**config.mk**
```make
export PLATFORM = asap7
export DESIGN_NAME = fetch_unit
export DESIGN_NICKNAME = d
export VERILOG_FILES = /design/src/rtl/fetch_unit_pkg.sv /design/src/rtl/fetch_unit_branch_lut.sv /design/src/rtl/fetch_unit.sv
export SDC_FILE = /design/constraint.sdc
export NUM_CORES = 1
export LEC_CHECK = 0
export ABC_AREA = 0
export BUFFER_PORTS_ARGS = -buffer_cell BUFx2_ASAP7_75t_R
export CAP_MARGIN = 20
export CORE_MARGIN = 1.5
export CORE_UTILIZATION = 47
export CORNER = TC
export DETAILED_ROUTE_END_ITERATION = 7
export PLACE_DENSITY = 0.8
export SLEW_MARGIN = 20
export SYNTH_ARGS = -nofsm -noshare
export SYNTH_HDL_FRONTEND = slang
export SYNTH_SLANG_ARGS = --single-unit
export TNS_END_PERCENT = 20
```
**constraint.sdc**
```tcl
# times in ps, capacitances in fF
create_clock -name clk -period 780 [get_ports clk]
set_input_delay 156 -clock clk [delete_from_list [all_inputs] [get_ports clk]]
set_output_delay 156 -clock clk [all_outputs]
set_load 10 [all_outputs]
```
**src/rtl/fetch_unit_pkg.sv**
```systemverilog
// Shared decoder/fetch definitions: branch-kind codes, fetch FSM states, and the taken rule.
package fetch_unit_pkg;

    localparam int unsigned LUT_W_DEFAULT = 4;

    typedef enum logic [1:0] {
        BR_NONE     = 2'b00,
        BR_IF_COND  = 2'b01,
        BR_IF_NCOND = 2'b10,
        BR_ALWAYS   = 2'b11
    } branch_e;

    typedef enum logic [1:0] {
        ST_IDLE = 2'b00,
        ST_RUN  = 2'b01,
        ST_DONE = 2'b10
    } fetch_state_e;

    function automatic logic branch_taken(input logic [1:0] kind, input logic cond);
        logic taken;
        case (branch_e'(kind))
            BR_ALWAYS:   taken = 1'b1;
            BR_IF_COND:  taken = cond;
            BR_IF_NCOND: taken = ~cond;
            default:     taken = 1'b0;
        endcase
        return taken;
    endfunction

endpackage

```
**src/rtl/fetch_unit_branch_lut.sv**
```systemverilog
// Branch-target table: label number from the assembler to absolute ROM address.
module branch_lut
    import fetch_unit_pkg::*;
#(
    parameter int unsigned PC_W  = 10,
    parameter int unsigned LUT_W = LUT_W_DEFAULT
) (
    input  logic [LUT_W-1:0] idx,
    output logic [PC_W-1:0]  addr
);

    // Entries wider than PC_W are truncated to the ROM address space.
    always_comb begin
        addr = '0;
        case (idx)
            LUT_W'(0):  addr = PC_W'(0);
            LUT_W'(1):  addr = PC_W'(20);
            LUT_W'(2):  addr = PC_W'(40);
            LUT_W'(3):  addr = PC_W'(8);
            LUT_W'(4):  addr = PC_W'(14);
            LUT_W'(5):  addr = PC_W'(3);
            LUT_W'(6):  addr = PC_W'(100);
            LUT_W'(7):  addr = PC_W'(1023);
            LUT_W'(8):  addr = PC_W'(512);
            LUT_W'(9):  addr = PC_W'(5);
            LUT_W'(10): addr = PC_W'(17);
            LUT_W'(11): addr = PC_W'(1);
            LUT_W'(12): addr = PC_W'(200);
            LUT_W'(13): addr = PC_W'(300);
            LUT_W'(14): addr = PC_W'(7);
            LUT_W'(15): addr = PC_W'(1000);
            default:    addr = '0;
        endcase
    end

endmodule

```
**src/rtl/fetch_unit.sv**
```systemverilog
// Instruction fetch sequencer: PC register plus IDLE/RUN/DONE control.
//   state   | meaning
//   IDLE    | waiting for start, pc=0
//   RUN     | fetching, pc advances unless stalled
//   DONE    | PROG_END fetched, pc frozen, done held until start
module fetch_unit
    import fetch_unit_pkg::*;
#(
    parameter int unsigned PC_W     = 10,
    parameter int unsigned PROG_END = 1023,
    parameter int unsigned LUT_W    = LUT_W_DEFAULT
) (
    input  logic             clk,
    input  logic             rst_n,
    input  logic             start,
    input  logic             stall,
    input  logic [1:0]       Branch,
    input  logic [LUT_W-1:0] targetLUT,
    input  logic             cond,
    output logic [PC_W-1:0]  pc,
    output logic             fetch_en,
    output logic             done
);

    localparam logic [PC_W-1:0] END_PC = PC_W'(PROG_END);

    fetch_state_e    state;
    logic [PC_W-1:0] target;
    logic [PC_W-1:0] next_pc;

    branch_lut #(.PC_W(PC_W), .LUT_W(LUT_W)) u_lut (
        .idx  (targetLUT),
        .addr (target)
    );

    always_comb begin
        next_pc = pc + PC_W'(1);
        if (branch_taken(Branch, cond)) next_pc = target;
    end

    always_ff @(posedge clk or negedge rst_n) begin
        if (!rst_n) begin
            state <= ST_IDLE;
            pc    <= '0;
        end else begin
            case (state)
                ST_IDLE, ST_DONE: begin
                    if (start) begin
                        state <= ST_RUN;
                        pc    <= '0;
                    end
                end
                ST_RUN: begin
                    // The last instruction's branch is dropped; pc parks at PROG_END.
                    if (!stall) begin
                        if (pc == END_PC) state <= ST_DONE;
                        else              pc    <= next_pc;
                    end
                end
                default: begin
                    state <= ST_IDLE;
                    pc    <= '0;
                end
            endcase
        end
    end

    assign fetch_en = (state == ST_RUN);
    assign done     = (state == ST_DONE);

endmodule

```
# Word-level counts from Yosys, hierarchy flattened
# Memories as Yosys holds them, arrays and structs flattened.
# Index checks and enable logic that the tools add are counted.
dict set report classes {
  addsub 1
  n_eq_ne 10
  muxes 10
  n_bitwise 1
  n_reduce_logical 4
}
# cell count
set op_table {}
lappend op_table {{2-to-1 mux 10 bit} 4}
lappend op_table {{one-hot mux 10 bit (2 select lines)} 1}
lappend op_table {{adder 10 x 1 -> 10 bit, second input constant} 1}
lappend op_table {{equality test 10 bit, second input constant} 1}
lappend op_table {{equality test 2 bit, second input constant} 3}
lappend op_table {{2-to-1 mux 2 bit} 3}
lappend op_table {{inequality test 2 bit, second input constant} 3}
lappend op_table {{AND reduction 3 bit} 2}
lappend op_table {{equality test 2 x 1 -> 1 bit, second input constant} 2}
lappend op_table {{one-hot mux 2 bit (2 select lines)} 1}
lappend op_table {{one-hot mux 1 bit (3 select lines)} 1}
lappend op_table {{logical NOT 2 bit} 1}
lappend op_table {{inequality test 2 x 1 -> 1 bit, second input constant} 1}
lappend op_table {{OR reduction 2 bit} 1}
lappend op_table {{NOT 1 bit} 1}
dict set report totals {
  reg_bits 12
  mem_bits_ro 160
  inputBits 11
  output_inout_bits 12
  wordCells 29
  mem_count 1
}
# memory words word_bits rd rd_ports_with_merged_regs write_ports line
set memory_table {}
lappend memory_table {{(no name shown)} 16 10 1 0 0 fetch_unit_branch_lut.sv:15} ;# case (idx)

# Longest topological paths before layout
dict set report logic_depth {
  depth_word 6
  depth_mapped 6
  depth_no_buf 5
}

# Cells and area by module
# A second synthesis with hierarchy kept.
dict set report unflattened {
  hier_cells 136
  area_unflattened_um2 16.359
}
# mod n_inst cells_per_inst area_per_inst_um2 seq_area_each_um2
set by_module_without_submodules {}
lappend by_module_without_submodules {fetch_unit 1 101 12.743 4.549}
lappend by_module_without_submodules {branch_lut 1 35 3.616 0.000}

# Least setup slack after synthesis
# OpenSTA, ideal clock, no wires.
dict set report synth_timing {
  path_kind {input -> register}
  start {in targetLUT[1]}
  end {reg pc[3]}
  setup_ps 8.5
  t_arrival_ps 320.0
  t_required_ps 771.5
  path_slack_ps 451.5
  stages 6
  n_path_buf 1
  path_cell_list {BUFx2 INVx1 OR3x1 OA211x2 AO21x1 AO221x2}
}
dict set report synth_between {
  elab_chain_len 5
}
# element line
set synth_lines {}
lappend synth_lines {{start, declared} fetch_unit.sv:18} ;# input logic [LUT_W-1:0] targetLUT,
lappend synth_lines {{memory (16 x 10 bit)} -}
lappend synth_lines {{2-to-1 mux 10 bit} fetch_unit.sv:38} ;# if (branch_taken(Branch, cond)) next_pc = target;
lappend synth_lines {{2-to-1 mux 10 bit} fetch_unit.sv:56} ;# if (pc == END_PC) state <= ST_DONE;
lappend synth_lines {{2-to-1 mux 10 bit} fetch_unit.sv:55} ;# if (!stall) begin
lappend synth_lines {{one-hot mux 10 bit (2 select lines)} fetch_unit.sv:46} ;# case (state)
lappend synth_lines {{end signal, assigned} fetch_unit.sv:57} ;# else pc <= next_pc;
lappend synth_lines {{end, declared} fetch_unit.sv:20} ;# output logic [PC_W-1:0] pc,
# No other way between the ends. The select of a mux whose other input is x is not followed.
# A chain may end at the register's enable or synchronous reset.

# Final worst setup path
dict set report layout_timing {
  start {reg state[0]}
  end {out fetch_en}
}
dict set report layout_between {
  elab_chain_len 1
}
# element line
set layout_lines {}
lappend layout_lines {{start, declared} fetch_unit.sv:27} ;# fetch_state_e state;
lappend layout_lines {{start signal, assigned} fetch_unit.sv:43} ;# state <= ST_IDLE;
lappend layout_lines {{start signal, assigned} fetch_unit.sv:49} ;# state <= ST_RUN;
lappend layout_lines {{start signal, assigned} fetch_unit.sv:56}
lappend layout_lines {{equality test 2 x 1 -> 1 bit} fetch_unit.sv:68} ;# assign fetch_en = (state == ST_RUN);
lappend layout_lines {{end, declared} fetch_unit.sv:21} ;# output logic fetch_en,
# No other way between the ends.

==> reports/results.ini <==
[worst_setup_path]
worst_ep_arrival_time_ps = 208
path_cells = INVx1 -> AND2x2 -> BUFx2
worstPathRequired_ps = 624
reg2reg_depth = 4
cp.depth = 3
critPathMaxFanout = 5
path_class = reg -> out
cpPeakStageDelay_ps = 74
cp_slowest_cell = DFFASRHQNx1
critPathLaunchType = flop
cpLargestDelayFamily = flip-flops
critical_path_buf_inv_count = 2
worst_setup_path_end_kind = primary output

[yosys]
yosys.cell_types.count = 28
ys_warn_count = 1
synth-seq-area-share_pct = 29.9
syn_area_per_cell_sq_um = 0.123
post-synth-top-area-cell = DFFASRHQNx1
synth_area_sq_um = 15.2
synth.area.top_cells = DFFASRHQNx1 30%, OA21x2 7.4%, AO21x1 5.8%, INVx1 5.5%, OR3x1 4.6%
synth_top_area_share_pct = 29.9
synth_seq_cells = 12
postSynthCellCount = 124

[sta]
finalHoldViolations = 0
postLayoutSetupSlackWorst_ps = 416
period_needed_ps = 364
fin_tns_setup_ps = 0
rsz0062_at_grt = no
max-slew-margin-rel_pct = 75.3
setup_viol_count_final = 0
worstMarginPinSlew_ps = 78.9
fmax_mhz = 2750
slew_viol_final = 0
clock_skew_ps = 2.70
fin_crit_sh_pct = 46.7

[finish]
nets = 167
drive_gt1_share_pct = 40.6
finish.utilization_pct = 59.9
diodes = 0
area_growth_pct = 20.6
num-fill-cells = 197

[hold_path]
min_path_cells = 1
hp-class = reg -> reg

[clocking]
cts_resized = 0
clk_latency_ps = 41
clockBufferDepth = 2
cts-root-buf = BUFx2
cts_setup_buffers = 0
cts_inserted_buffers = 3
tritoncts = built
htree_levels = 1
cts_sinks = 12
clkTransAtPathRegs_ps = 23
postCtsHoldBufs = 0

[route]
drt_iter0_drc = 11
dr.pass1.iters = 2
vias = 1303
post_drt_wl_per_cell_um = 1.63
ant_nets = 0
drc = 0
wl_um = 318
viasPerCell = 6.68

[pwr]
powerDensity_nw_per_um2 = 6010
ir_worst_vdd_mv = 2.78
p_leak_nw = 12.9

[flow_run]
max_cap_violations = 0

[place]
dpl_worst_slack_ps = 427
gp_congestion = 0.481
dpl.hpwl_um = 259
numPortBuffers = 22

[die]
start_util_pct = 49.6
die_area_sq_um = 75.4
die_w_um = 8.69
fp.dieH_um = 8.69
io_pins = 23
core_sq_um = 30.6
row_count = 20

[global_routing]
grt_pass1_wl_um = 523
grt_pass1_vias = 1171
grt_max_degree = 14
grtUsageTotal_pct = 5.18
grt_overflow = 0

[status]
status = complete, no violations

per-layer routing:
layer	vias up	GRT usage, %	wire [um]
M7	-	0	0
M6	0	0	0
M5	0	2.54	15
M4	15	1.49	29
M3	96	10.3	160
M2	698	11.0	114
M1	494	-	-
synth_stat cells, drive strengths merged:
master,number
AO22,5
INV,19
AND2,5
DFFASRHQN,12
XOR2,3
AOI21,1
AO21,10
AO32,4
XNOR2,1
OR4,3
AND5,1
OR5,2
OR3,8
OAI21,4
NAND3,2
AO221,2
BUF,6
TIEHI,1
AND4,2
OA21,11
AND3,7
NAND2,6
OR2,4
OA211,5
layout by cell type (no fill, tap or decap), types with 2 or more instances in the layout:
cell type and n:
AND3x1 7, OA21x2 11, NAND2x1 6, AND4x1 2, OR4x1 3, DFFASRHQNx1 12, INVx1 19, OAI21x1 4
AO21x1 10, OA211x2 5, AO32x1 3, XOR2x2 3, OR2x2 4, OR5x1 2, BUFx2 25, AO22x2 4
AO221x2 2, TIEHIx1 12, AND2x2 5, OR3x1 8
where the power goes:
part | internal (mW) | switching [mW] | leakage [nW]
Sequential | 0.0221 | 0.00699 | 1.85
Clock | 0.00820 | 0.00612 | 0.443
Combinational | 0.0248 | 0.0420 | 10.6
final timing paths:
path                          start        to  slack, ps
max                        state[0]  fetch_en        416
min                        state[0]  state[0]         82
max reg2reg                   pc[0]     pc[8]        474
min reg2reg                state[0]  state[0]         82
max in group asynchronous     rst_n     pc[7]        649
min in group asynchronous     rst_n  state[1]        112
layout make-up:
cell class              count  area [sq um]  share of cell area, %
well taps                  40          1.17                   6.36
multi-input cells          86          9.26                   50.5
clock buffers               4         0.394                   2.15
flip-flops and latches     12          4.55                   24.8
repair buffers             22          1.60                   8.75
tie cells                  12         0.525                   2.86
inverters                  19         0.831                   4.53
per-stage QoR:
stage	std cells	hold WS [ps]	area [sq um]	power (mW)
finish	195	82.0	18.3	0.110
global route	195	85.5	18.3	0.114
CTS	195	82.2	18.3	0.110
detailed placement	191	83.1	17.9	0.0964
global placement	191	80.7	17.9	0.0955
floorplan	135	76.5	15.7	0.0858
flip-flops by register name, summed over array words and instances, names as in the netlist:
name,cells
state,2
pc,10
cells by family (layout without fill, tap and decap cells):
group | count (synthesis) | after routing | share of synthesized area [%]
AO/OA/AOI/OAI | 42 | 42 | 30.8
XOR/XNOR | 4 | 4 | 4.22
AND/OR/NAND/NOR | 40 | 40 | 25.9
other | 1 | 12 | 0.288
buffers and inverters | 25 | 45 | 8.83
flip-flops | 12 | 12 | 29.9
Note: power is estimated with default switching activity, not from simulation.
